===== src/rtl/hi_lo_ctrl_if.sv =====
`default_nettype none
// ============================================================================
// Module  : hi_lo_ctrl_if
// Brief   : Request/multiplier/result bundle for the HI/LO controller.
// Revision: 1.0  initial release
// ============================================================================
interface hi_lo_ctrl_if;
  logic [5:0]  Signal;
  logic        start;
  logic [63:0] mulOut;
  logic [5:0]  mulSignal;
  logic        mulRst;
  logic        busy;
  logic        done;
  logic [31:0] hi;
  logic [31:0] lo;
  logic [31:0] dataOut;

  modport slave (
    input  Signal, start, mulOut,
    output mulSignal, mulRst, busy, done, hi, lo, dataOut
  );

  modport master (
    output Signal, start, mulOut,
    input  mulSignal, mulRst, busy, done, hi, lo, dataOut
  );
endinterface
`default_nettype wire


===== src/rtl/hi_lo_ctrl.sv =====
`default_nettype none
// ============================================================================
// Module  : hi_lo_ctrl
// Brief   : Sequences a 32-cycle MULTU on an external multiplier and owns
//           HI/LO plus the MFHI/MFLO read path. Option: HILO_BYPASS_EN.
// Revision: 1.0  initial release
// ============================================================================
module hi_lo_ctrl (
  input  logic         clk,
  input  logic         reset,
  hi_lo_ctrl_if.slave  bus
);

  localparam logic [5:0] c_MULTU      = 6'b011001;
  localparam logic [5:0] c_MFHI       = 6'b010000;
  localparam logic [5:0] c_MFLO       = 6'b010010;
  localparam logic [5:0] c_RUN_CODE   = 6'b111111;
  localparam logic [5:0] c_IDLE_CODE  = 6'b000000;
  localparam logic [5:0] c_LAST_COUNT = 6'd31;

  typedef enum logic [1:0] {
    IDLE  = 2'd0,
    CLR   = 2'd1,
    RUN   = 2'd2,
    LATCH = 2'd3
  } state_t;

  state_t      r_state;
  state_t      w_next_state;
  logic [5:0]  r_count;
  logic [5:0]  w_next_count;
  logic [31:0] r_hi;
  logic [31:0] r_lo;
  logic [31:0] r_data_out;
  logic [5:0]  w_mul_signal;
  logic        w_mul_rst;
  logic        w_busy;
  logic        w_done;
  logic        w_mfhi;
  logic        w_mflo;
  logic [31:0] w_src_hi;
  logic [31:0] w_src_lo;

  always_comb begin
    w_next_state = r_state;
    w_next_count = r_count;
    w_mul_signal = c_IDLE_CODE;
    w_mul_rst    = 1'b0;
    w_busy       = 1'b0;
    w_done       = 1'b0;
    case (r_state)
      IDLE: begin
        if (bus.start && (bus.Signal == c_MULTU)) begin
          w_next_state = CLR;
        end
      end
      CLR: begin
        w_busy       = 1'b1;
        w_mul_rst    = 1'b1;
        w_mul_signal = c_MULTU;
        w_next_count = 6'd0;
        w_next_state = RUN;
      end
      RUN: begin
        w_busy       = 1'b1;
        w_mul_signal = c_RUN_CODE;
        w_next_count = r_count + 6'd1;
        if (r_count == c_LAST_COUNT) begin
          w_next_state = LATCH;
        end
      end
      LATCH: begin
        w_busy       = 1'b1;
        w_done       = 1'b1;
        w_next_state = IDLE;
      end
      default: begin
        w_next_state = IDLE;
      end
    endcase
  end

  assign w_mfhi = bus.start && (bus.Signal == c_MFHI);
  assign w_mflo = bus.start && (bus.Signal == c_MFLO);

`ifdef HILO_BYPASS_EN
  // A read landing in LATCH sees the product being written this cycle.
  assign w_src_hi = (r_state == LATCH) ? bus.mulOut[63:32] : r_hi;
  assign w_src_lo = (r_state == LATCH) ? bus.mulOut[31:0]  : r_lo;
`else
  assign w_src_hi = r_hi;
  assign w_src_lo = r_lo;
`endif

  always_ff @(posedge clk or negedge reset) begin
    if (!reset) begin
      r_state    <= IDLE;
      r_count    <= 6'd0;
      r_hi       <= 32'd0;
      r_lo       <= 32'd0;
      r_data_out <= 32'd0;
    end else begin
      r_state <= w_next_state;
      r_count <= w_next_count;
      if (r_state == LATCH) begin
        r_hi <= bus.mulOut[63:32];
        r_lo <= bus.mulOut[31:0];
      end
      if (w_mfhi) begin
        r_data_out <= w_src_hi;
      end else if (w_mflo) begin
        r_data_out <= w_src_lo;
      end
    end
  end

  assign bus.mulSignal = w_mul_signal;
  assign bus.mulRst    = w_mul_rst;
  assign bus.busy      = w_busy;
  assign bus.done      = w_done;
  assign bus.hi        = r_hi;
  assign bus.lo        = r_lo;
  assign bus.dataOut   = r_data_out;

endmodule
`default_nettype wire


===== src/flat_wrapper.sv =====
// flat-port wrapper written by rule: the top's interface ports become plain ports
module hi_lo_ctrl_flat 
  (clk, reset, bus_Signal, bus_start, bus_mulOut, bus_mulSignal, bus_mulRst, bus_busy, bus_done, bus_hi, bus_lo, bus_dataOut);
  hi_lo_ctrl_if bus_i ();
  input  logic clk;
  input  logic reset;
  input wire logic [$bits(bus_i.Signal)-1:0] bus_Signal;
  input wire logic [$bits(bus_i.start)-1:0] bus_start;
  input wire logic [$bits(bus_i.mulOut)-1:0] bus_mulOut;
  output wire logic [$bits(bus_i.mulSignal)-1:0] bus_mulSignal;
  output wire logic [$bits(bus_i.mulRst)-1:0] bus_mulRst;
  output wire logic [$bits(bus_i.busy)-1:0] bus_busy;
  output wire logic [$bits(bus_i.done)-1:0] bus_done;
  output wire logic [$bits(bus_i.hi)-1:0] bus_hi;
  output wire logic [$bits(bus_i.lo)-1:0] bus_lo;
  output wire logic [$bits(bus_i.dataOut)-1:0] bus_dataOut;
  assign bus_i.Signal = bus_Signal;
  assign bus_i.start = bus_start;
  assign bus_i.mulOut = bus_mulOut;
  assign bus_mulSignal = bus_i.mulSignal;
  assign bus_mulRst = bus_i.mulRst;
  assign bus_busy = bus_i.busy;
  assign bus_done = bus_i.done;
  assign bus_hi = bus_i.hi;
  assign bus_lo = bus_i.lo;
  assign bus_dataOut = bus_i.dataOut;
  hi_lo_ctrl u_core (.clk(clk), .reset(reset), .bus(bus_i));
endmodule

===== config.mk =====
export PLATFORM = asap7
export DESIGN_NAME = hi_lo_ctrl_flat
export DESIGN_NICKNAME = d
export VERILOG_FILES = /design/src/rtl/hi_lo_ctrl_if.sv /design/src/rtl/hi_lo_ctrl.sv /design/src/flat_wrapper.sv
export SDC_FILE = /design/constraint.sdc
export NUM_CORES = 1
export LEC_CHECK = 0
export BUFFER_PORTS_ARGS = -buffer_cell BUFx2_ASAP7_75t_R
export CORE_ASPECT_RATIO = 1.1
export CORE_UTILIZATION = 57
export CORNER = BC
export DETAILED_ROUTE_END_ITERATION = 6
export PLACE_DENSITY = 0.84
export SLEW_MARGIN = 10
export SYNTH_ARGS = -nofsm -noshare
export SYNTH_HDL_FRONTEND = slang
export SYNTH_SLANG_ARGS = --single-unit

===== constraint.sdc =====
# times in ps, capacitances in fF
create_clock -name clk -period 230 [get_ports clk]
set_input_delay 11.5 -clock clk [delete_from_list [all_inputs] [get_ports clk]]
set_output_delay 11.5 -clock clk [all_outputs]
set_load 5 [all_outputs]

## Yosys cells after proc, flatten, opt, wreduce, memory -nomap -nowiden

Cells that the tools add are included.
W data, S select, Z words.

| operators by class | value |
|---|---|
| add/sub/neg operators | 1 |
| eq/ne operators | 9 |
| multiplexer cells | 10 |
| reductions and logical operators | 8 |

Operator list:

| operator | count |
|---|---|
| $mux W32 | 2 |
| $eq A6 B5 Y1 const B | 4 |
| $pmux W6 S2 | 2 |
| $pmux W2 S4 | 1 |
| $add A6 B1 Y6 const B | 1 |
| $eq A2 B2 Y1 const B | 2 |
| $mux W2 | 2 |
| $ne A2 B1 Y1 const B | 2 |
| $reduce_bool A2 Y1 | 2 |
| $logic_and A1 B1 Y1 | 3 |
| $mux W1 | 3 |
| $reduce_or A3 Y1 | 1 |
| $eq A2 B1 Y1 const B | 1 |
| $logic_not A2 Y1 | 1 |
| $reduce_and A2 Y1 | 1 |

| word-level totals | value |
|---|---|
| bits in registers | 104 |
| input bits | 73 |
| output and inout port bits | 105 |

## Longest topological paths before layout

Gate-level depths: netlist of the first run.

| logic depth | value |
|---|---|
| word-level depth | 4 |
| mapped depth | 6 |
| gate-level depth less buffers | 4 |

## Worst setup path after synthesis of the first run

OpenSTA, ideal clock, no wires.

| timing | value |
|---|---|
| kind | flip-flop to output port |
| start point | reg u_core.r_state[0] |
| end point | out bus_mulSignal[0] |
| arrival time | 152.1 ps |
| required time | 218.5 ps |
| setup slack | 66.4 ps |
| stages on the path, launching flop included | 6 |
| buffers on the path | 1 |
| path through | DFFASRHQNx1 -> INVx3 -> NAND2x1 -> INVx1 -> OR2x2 -> BUFx2 |

| between the ends | value |
|---|---|
| longest elaborated chain between the ends | 2 |
| elaborated cells between the ends (all ways) | 3 |
| those cells by class | eq/ne (2); mux (1) |

RTL lines:

| element | line | text |
|---|---|---|
| start, declared | hi_lo_ctrl.sv:28 | `state_t r_state;` |
| start signal, assigned | hi_lo_ctrl.sv:103 | `r_state <= w_next_state;` |
| $eq A2 B2 Y1 / $eq A2 B1 Y1 (equally long branches) | hi_lo_ctrl.sv:51 | `case (r_state)` |
| $pmux W6 S2 (*) | hi_lo_ctrl.sv:51 |  |
| end, declared | flat_wrapper.sv:10 | `output wire logic [$bits(bus_i.mulSignal)-1:0] bus_mulSignal;` |

Mark *: on every way between the ends. The rest lies on a longest branch, timed or not.

## Worst setup path in the final report of the first run

| timing | value |
|---|---|
| start point | reg u_core.r_state[0] |
| end point | out bus_mulSignal[3] |

The elaborated chain is that of the path after synthesis.

==> results.toml, run 1 <==
[pwr]
internal-power_w = 0.00108
clkPwrFrac_pct = 26.5
power_frac_comb_pct = 36.1
cellPowerDensity_nw_per_um2 = 15600
p_sw_w = 0.000613
p_leak_nw = 56.6
power.ir.vdd_worst_v = 0.0108
netSwitchingFraction_pct = 36.1
p_seq_share_pct = 37.4

[floorplan]
core-area_sq_um = 125
ioPinCount = 178
die_x_um = 12.9
dieArea_sq_um = 179
rows = 43
die_h_um = 13.9
start_util_pct = 58.9

[finish]
drive_above_1_share_pct = 47.9
antenna_cells = 0
multiInputGateArea_sq_um = 26.4
fill_cells = 436
layout.nets = 1075
final_common_cell = "BUFx2"
syn_to_final_growth_pct = 46.9
seq_area_sq_um = 39.4
layout_common_cells = "375 x BUFx2, 108 x INVx1, 104 x DFFASRHQNx1, 104 x TIEHIx1, 97 x AO21x1"

[logic_synthesis]
synthArstFlopShare_pct = 100
synthAdderAreaFrac_pct = 0
synth-simple-area-share_pct = 17.9
synth_comb_area_leader = "simple AND/OR/NAND/NOR gates"
synthXorXnorAreaFrac_pct = 0.217
syn_area_per_cell_sq_um = 0.138
syn_area_sq_um = 73.9
synth_flop_cell = "DFFASRHQNx1"
netlist_instances = 537
synth_seq_area_share_pct = 53.4
yosysUniqueCellTypes = 24
synth_compound_area_share_pct = 17.4
ys_seq_elements = 104
synth_warnings = 1

[detailed_routing]
wl_m2_um = 547
routed_wl_um = 1980
vias = 6583
via_per_inst = 6.02
dr.pass1.iters = 4
m4_length_um = 258
drt-initial-drc-count = 204
avgRoutedWirePerCell_um = 1.82
route.m3.wl_um = 1070
drc_errors = 0
antenna_left = 0

[critical_path]
cp-startpoint = "u_core.r_state[0]"
cp-end-kind = "primary output"
crit_family = "flip-flops"
worst_path_max_delay_cell = "DFFASRHQNx1"
critPathKind = "reg -> out"
critPathArrivalTime_ps = 208
reg2reg_from = "u_core.r_state[0]"
crit_buf_inv = 3
r2r_setup_slack_ps = 23
worstPathRequired_ps = 219
cpPeakStageDelay_ps = 69
path_cells = "INVx3 -> NAND2x1 -> INVx1 -> OR2x2 -> BUFx2"
cp_max_fo = 6
startpoint_type = "flop"

[grt]
m2_usage_pct = 25.8
grt_pass1_vias = 6448
use_m4_pct = 4.32
gr-max-usage-layer = "M3"
grt_max_degree = 65
overflow = 0
grt_usage_pct = 13.2
grt_use_m3_pct = 28.9
grt_pass1_wl_um = 3070

[cts]
cts_buffer_depth = 2
clk-insertion-delay-late_ps = 50
htree_levels = 3
clk_pin_slew_ps = 23
cts_tree = "done"
clock_sinks = 104
clock-root-buffer = "BUFx4"
cts_made_buffers = 9

[timing]
post-route-period-util_pct = 95.6
rsz0062_at_grt = "false"
timing.final.crit_period_ps = 220
hold-worst-slack_ps = 3.14
fmax_mhz = 4550
setup_tns_ps = 0
drv_slew = 0
finalSetupViolCount = 0
worst_slew_pin_slew_ps = 126
hold_viol = 0
fin_skew_ps = 4.25
slew-limit-headroom_pct = 60.7

[place]
hpwl_um = 1170
port_buffers = 177
place_congestion = 0.557

[status]
status = "finished, final reports clean"

[run]
drv_cap = 0

[min_path]
min-delay-path-class = "in -> async"
[cell type report]
| cell class | instances | area share (%) |
|---|---|---|
| Clock buffer | 14 | 1.77 |
| Timing Repair Buffer | 385 | 26.5 |
| Clock inverter | 2 | 0.161 |
| Tap cell | 86 | 2.31 |
| Sequential cell | 104 | 36.3 |
| Tie cell | 104 | 4.19 |
| Inverter | 109 | 4.42 |
| Multi-Input combinational cell | 289 | 24.3 |
[synth_stat cells, types with 3 or more instances]
library cell | count | share of area [%]
AND2x2 | 33 | 3.9
AO21x1 | 97 | 11
AO21x2 | 4 | 0.55
BUFx2 | 17 | 1.7
BUFx4f | 9 | 1.4
BUFx6f | 7 | 1.4
DFFASRHQNx1 | 104 | 53
INVx1 | 108 | 6.4
NAND2x1 | 34 | 4.0
NOR2x1 | 69 | 8.2
OA211x2 | 4 | 0.63
OA21x2 | 33 | 4.6
OR2x2 | 3 | 0.36
OR3x1 | 3 | 0.36
[repair_timing]
action / 4_1_cts / 5_1_grt
endpoints found under the hold margin: 76 / 6
gates resized for setup: 0 / 0
hold buffers: 180 / 17
setup buffers: 0 / 1
endpoints found under the setup margin: 0 / 3
[stage by stage]
| stage | std cells | utilization, % | worst slack [ps] | area [sq um] | power (W) |
|---|---|---|---|---|---|
| floorplan | 640 | - | 66.4 | 78.4 | 0.00103 |
| global route | 1093 | 86.5 | 4.73 | 109 | 0.00174 |
| detailed placement | 879 | 73.3 | 55.8 | 91.9 | 0.00118 |
| finish | 1093 | 86.5 | 10.1 | 109 | 0.00170 |
| CTS | 1075 | 85.4 | 7.27 | 107 | 0.00167 |
| global placement | 879 | 73.3 | 57.3 | 91.9 | 0.00117 |
[sequential cells by signal, summed over array words and instances, names as in the netlist]
name / cells
u_core.r_count: 6
u_core.bus.hi: 32
u_core.r_state: 2
u_core.bus.dataOut: 32
u_core.bus.lo: 32
[worst paths after layout]
kind,to,cells past startpoint
setup reg to reg,u_core.bus.lo[14],5
min in group clk,u_core.r_state[0],4
setup / recovery,bus_mulSignal[3],5
max in group asynchronous,u_core.bus.dataOut[15],4
hold / removal,u_core.bus.lo[21],4
hold reg to reg,u_core.bus.dataOut[3],2
[layer usage]
| metal | share of wire, % | vias up |
|---|---|---|
| M6 | 0 | 0 |
| M1 | - | 2455 |
| M3 | 54 | 594 |
| M5 | 5.5 | 0 |
| M7 | 0 | - |
| M2 | 28 | 3420 |
| M4 | 13 | 114 |
[cells by family after synthesis]
family,after synthesis
DFF,104
other,1
and+or+nand+nor,149
xor gates and xnor gates,1
AOI/OAI and AO/OA,139
buffers and inverters,143
[tightest hold or removal path: cells and delay by family]
| family | cells | cell delay [ps] |
|---|---|---|
| buffers and inverters | 4 | 63 |
[power groups by stage]
| stage | Sequential [W] | Combinational, W | Clock [W] |
|---|---|---|---|
| detailed placement | 0.000650 | 0.000528 | 0 |
| global route | 0.000639 | 0.000635 | 0.000467 |
| CTS | 0.000636 | 0.000592 | 0.000447 |
| floorplan | 0.000640 | 0.000389 | 0 |
| finish | 0.000635 | 0.000613 | 0.000449 |
| global placement | 0.000648 | 0.000522 | 0 |
(Power assumes the default switching activity.)
==> inputs of run 2 (changes only) <==
--- a/config.mk
+++ b/config.mk
@@ -7,10 +7,12 @@
 export LEC_CHECK = 0
 export BUFFER_PORTS_ARGS = -buffer_cell BUFx2_ASAP7_75t_R
 export CORE_ASPECT_RATIO = 1.1
-export CORE_UTILIZATION = 57
+export CORE_UTILIZATION = 58
 export CORNER = BC
+export CTS_BUF_LIST = BUFx8_ASAP7_75t_R
 export DETAILED_ROUTE_END_ITERATION = 6
-export PLACE_DENSITY = 0.84
+export MAX_ROUTING_LAYER = M5
+export PLACE_DENSITY = 0.86
 export SLEW_MARGIN = 10
 export SYNTH_ARGS = -nofsm -noshare
 export SYNTH_HDL_FRONTEND = slang
==> constraint.sdc (replaced) <==
# times in ps, capacitances in fF
create_clock -name clk -period 230 [get_ports clk]
set_input_delay 46 -clock clk [delete_from_list [all_inputs] [get_ports clk]]
set_output_delay 46 -clock clk [all_outputs]
set_load 5 [all_outputs]
==> results.toml, run 2 (synthesis results as in run 1) <==
[detailed_routing]
via_per_inst = 5.96
vias = 5354
drt-initial-drc-count = 129
drc_errors = 0
avgRoutedWirePerCell_um = 1.67
m4_length_um = 162
antenna_left = 0
route.m3.wl_um = 746
wl_m2_um = 498
dr.pass1.iters = 4
routed_wl_um = 1510

[cts]
htree_levels = 3
cts_buffer_depth = 2
cts_resized = 0
clk-insertion-delay-late_ps = 43
cts_made_buffers = 9
clock-root-buffer = "BUFx8"
hold_buffers = 0
clk_pin_slew_ps = 18
cts_tree = "done"
clock_sinks = 104

[timing]
fmax_mhz = 4540
fin_skew_ps = 3.86
post-route-period-util_pct = 95.8
timing.final.crit_period_ps = 220
rsz0062_at_grt = "false"
hold_viol = 0
drv_slew = 0
worst_slew_pin_slew_ps = 93.3
slew-limit-headroom_pct = 70.8
finalSetupViolCount = 0
setup_tns_ps = 0

[critical_path]
critPathKind = "reg -> out"
reg2reg_to = "u_core.bus.hi[9]"
rr_worst_depth = 5
cp-end-kind = "primary output"
path_cells = "INVx3 -> NAND2x1 -> INVx1 -> OR2x2 -> BUFx2"
startpoint_type = "flop"
worstPathRequired_ps = 184
cpPeakStageDelay_ps = 51
cp-startpoint = "u_core.r_state[0]"
cp_max_fo = 6
reg2reg_from = "u_core.r_state[0]"
worst_path_max_delay_cell = "DFFASRHQNx1"
r2r_setup_slack_ps = 45
setup.worst_path.end = "bus_mulSignal[3]"
critPathArrivalTime_ps = 174

[finish]
antenna_cells = 0
syn_to_final_growth_pct = 27.9
drive_above_1_share_pct = 35.4
layout_common_cells = "177 x BUFx2, 108 x INVx1, 104 x DFFASRHQNx1, 104 x TIEHIx1, 97 x AO21x1"
layout.nets = 881
finalInstanceArea_sq_um = 94.4
final_common_cell = "BUFx2"

[status]
status = "finished, final reports clean"

[pwr]
cellPowerDensity_nw_per_um2 = 17200
p_leak_nw = 46.8
power.ir.vdd_worst_v = 0.0112

[run]
drv_cap = 0

[floorplan]
die_h_um = 13.8
ioPinCount = 178
core-area_sq_um = 124
die_x_um = 12.8
rows = 43
dieArea_sq_um = 177
start_util_pct = 59.5

[grt]
grt_usage_pct = 13.8
overflow = 0
grt_pass1_vias = 5255
grt_max_degree = 48
grt_pass1_wl_um = 2430

[place]
place_congestion = 0.610
dpl_cell_area_sq_um = 92.0
hpwl_um = 1170
port_buffers = 177

[min_path]
min-delay-path-class = "in -> reg"
[run 2: changes by cell type in the layout (fill, tap and decap cells not counted), sizes merged]
cell | before | now
INV | 111 | 115
BUF | 399 | 201
[run 2: worst min-delay path by stage]
stage | from | slack, ps | endpoint | cells after the start
after CTS | bus_mulOut[25] | 14 | u_core.bus.lo[25] | 2
after detailed placement | u_core.bus.dataOut[19] | 49 | u_core.bus.dataOut[19] | 2
final | bus_mulOut[47] | 14 | u_core.bus.hi[15] | 2
after floorplan | reset | 29 | u_core.bus.dataOut[0] | 0
after global routing | bus_mulOut[10] | 12 | u_core.bus.lo[10] | 2
after global placement | u_core.r_count[5] | 48 | u_core.r_count[5] | 1
[run 2: power by group]
| group | switching, W | internal (W) | total [W] |
|---|---|---|---|
| Sequential | 0.0000547 | 0.000581 | 0.000636 |
| Combinational | 0.000302 | 0.000231 | 0.000532 |
| Clock | 0.000244 | 0.000213 | 0.000457 |
| Total | 0.000600 | 0.00102 | 0.00162 |
[run 2: cell type report]
cell class	instances	area (sq um)
tap	86	2.51
tie	104	4.55
inverter	109	4.80
clock buffer	10	1.75
clock inverter	6	0.510
sequential	104	39.4
fill	642	29.7
multi-input combinational	289	26.4
timing repair buffer	191	14.5
[run 2: per-stage QoR]
stage	worst slack [ps]	power (W)	hold WS, ps	cells	utilization, %
floorplan	31.9	0.00103	29.1	640	-
global placement	34.6	0.00117	48.3	881	74.1
detailed placement	33.3	0.00118	49.0	881	74.1
CTS	9.80	0.00163	14.3	899	76.1
global route	1.14	0.00168	12.4	899	76.1
finish	9.57	0.00162	13.5	899	76.1
[run 2: worst max-delay path, delay by kind of cell (launching register included)]
family                 cells  cell delay (ps)
DFF                        1               51
buffers and inverters      3               42
and+or+nand+nor            2               37
[run 2: timing repair]
item,CTS,global route
endpoints found under the setup margin,3,0
setup buffers,2,0
endpoints found under the hold margin,0,0
[run 2: per-layer routing]
metal	share of wire, %	global-route usage (%)
M3	50	21.1
M2	33	22.8
M4	11	3.49
M5	6.4	4.70
M7	0	-
M6	0	-
==> inputs of run 3 (changes only) <==
--- a/config.mk
+++ b/config.mk
@@ -7,12 +7,13 @@
 export LEC_CHECK = 0
 export BUFFER_PORTS_ARGS = -buffer_cell BUFx2_ASAP7_75t_R
 export CORE_ASPECT_RATIO = 1.1
-export CORE_UTILIZATION = 58
+export CORE_UTILIZATION = 51
 export CORNER = BC
 export CTS_BUF_LIST = BUFx8_ASAP7_75t_R
 export DETAILED_ROUTE_END_ITERATION = 6
 export MAX_ROUTING_LAYER = M5
-export PLACE_DENSITY = 0.86
+export PLACE_DENSITY = 0.77
+export SKIP_CTS_REPAIR_TIMING = 1
 export SLEW_MARGIN = 10
 export SYNTH_ARGS = -nofsm -noshare
 export SYNTH_HDL_FRONTEND = slang
==> results.toml, run 3 (synthesis results as in run 1) <==
[detailed_routing]
drt-initial-drc-count = 170
routed_wl_um = 1560
antenna_left = 0
m4_length_um = 141
via_per_inst = 5.93
avgRoutedWirePerCell_um = 1.72
route.m3.wl_um = 755
vias = 5371
dr.pass1.iters = 4
wl_m2_um = 544
drc_errors = 0

[timing]
post-route-period-util_pct = 96.4
drv_slew = 0
hold-worst-slack_ps = 15.1
rsz0062_at_grt = "false"
slew-limit-headroom_pct = 65.4
fin_skew_ps = 2.73
worst_slew_pin_slew_ps = 111
finalSetupViolCount = 0
hold_viol = 0
fmax_mhz = 4510
timing.final.crit_period_ps = 222

[floorplan]
ioPinCount = 178
die_h_um = 14.6
rows = 46
dieArea_sq_um = 197
start_util_pct = 51.9
core-area_sq_um = 142
die_x_um = 13.5

[pwr]
power_frac_comb_pct = 33.1
netSwitchingFraction_pct = 36.7
clkPwrFrac_pct = 27.4
power.ir.vdd_worst_v = 0.00488
cellPowerDensity_nw_per_um2 = 17000
p_leak_nw = 47.4
internal-power_w = 0.00102
p_sw_w = 0.000591
p_seq_share_pct = 39.5

[critical_path]
crit_family = "flip-flops"
cpPeakStageDelay_ps = 57
critPathKind = "reg -> out"
crit_buf_inv = 2
cp-end-kind = "primary output"
worst_path_max_delay_cell = "DFFASRHQNx1"
critPathArrivalTime_ps = 176
worstPathRequired_ps = 184
path_cells = "BUFx3 -> NOR2x2 -> BUFx2"
startpoint_type = "flop"
cp_max_fo = 12

[min_path]
min-delay-path-class = "in -> reg"

[finish]
syn_to_final_growth_pct = 28.4
antenna_cells = 0
final_common_cell = "BUFx2"
layout_common_cells = "177 x BUFx2, 108 x INVx1, 104 x DFFASRHQNx1, 104 x TIEHIx1, 97 x AO21x1"
stdcell_count = 905
fill_cells = 757
seq_area_sq_um = 39.4
drive_above_1_share_pct = 35.5
layout.nets = 881
multiInputGateArea_sq_um = 26.4

[cts]
htree_levels = 3
clk_pin_slew_ps = 15
cts_tree = "done"
clock-root-buffer = "BUFx8"
cts_buffer_depth = 2
cts_made_buffers = 9
clock_sinks = 104
clk-insertion-delay-late_ps = 42

[grt]
grt_max_degree = 55
grt_pass1_vias = 5261
grt_usage_pct = 12.8
overflow = 0
grt_pass1_wl_um = 2490

[run]
drv_cap = 0

[place]
port_buffers = 177
hpwl_um = 1170
place_congestion = 0.604
dp_cells = 884

[status]
status = "finished, final reports clean"
run 3: metal layers:
layer | track usage, % | share of wire [%]
M2 | 21.4 | 35
M3 | 19.2 | 48
M4 | 2.85 | 9.1
M5 | 5.08 | 7.3
M6 | - | 0
M7 | - | 0
run 3: final cells by class:
cell class	count	area share (%)
Timing Repair Buffer	191	15.6
Tap cell	92	2.83
Tie cell	104	4.79
Clock inverter	6	0.430
Clock buffer	10	1.84
Multi-Input combinational cell	289	27.9
Sequential cell	104	41.6
Inverter	109	5.06
run 3: power by group through the flow:
stage | sequential, W | combinational (W) | clock [W]
2_1_floorplan | 0.000640 | 0.000389 | 0
3_3_place_gp | 0.000648 | 0.000523 | 0
3_5_place_dp | 0.000651 | 0.000528 | 0
4_1_cts | 0.000640 | 0.000530 | 0.000448
5_1_grt | 0.000642 | 0.000555 | 0.000468
6_report | 0.000638 | 0.000534 | 0.000441
run 3: final timing paths:
path	startpoint	endpoint	slack, ps	depth (start not counted)
setup reg to reg	u_core.r_state[1]	u_core.bus.lo[14]	37	5
min in group asynchronous	reset	u_core.bus.hi[9]	16	2
setup / recovery	u_core.r_state[1]	bus_done	8	3
hold / removal	bus_mulOut[27]	u_core.bus.lo[27]	15	2
hold reg to reg	u_core.r_count[5]	u_core.r_count[5]	49	1
max in group asynchronous	reset	u_core.r_count[0]	176	2
run 3: worst reg2reg max path: stages, from the launching register on:
cell and delay [ps]:
DFFASRHQNx1 57, BUFx3 22, NOR2x2 23, BUFx6f 29, NOR2x1 35, AO21x1 14
run 3: per-stage QoR:
step | setup TNS, ps | worst slack (ps) | power [W] | utilization [%] | cell area [sq um]
finish | 0 | 8.29 | 0.00161 | 66.7 | 94.9
global route | 0 | 0.253 | 0.00167 | 66.7 | 94.9
CTS | -47.4 | -16.0 | 0.00162 | 66.4 | 94.4
detailed placement | 0 | 31.8 | 0.00118 | 64.9 | 92.2
global placement | 0 | 36.2 | 0.00117 | 64.9 | 92.2
floorplan | 0 | 31.9 | 0.00103 | - | 78.4
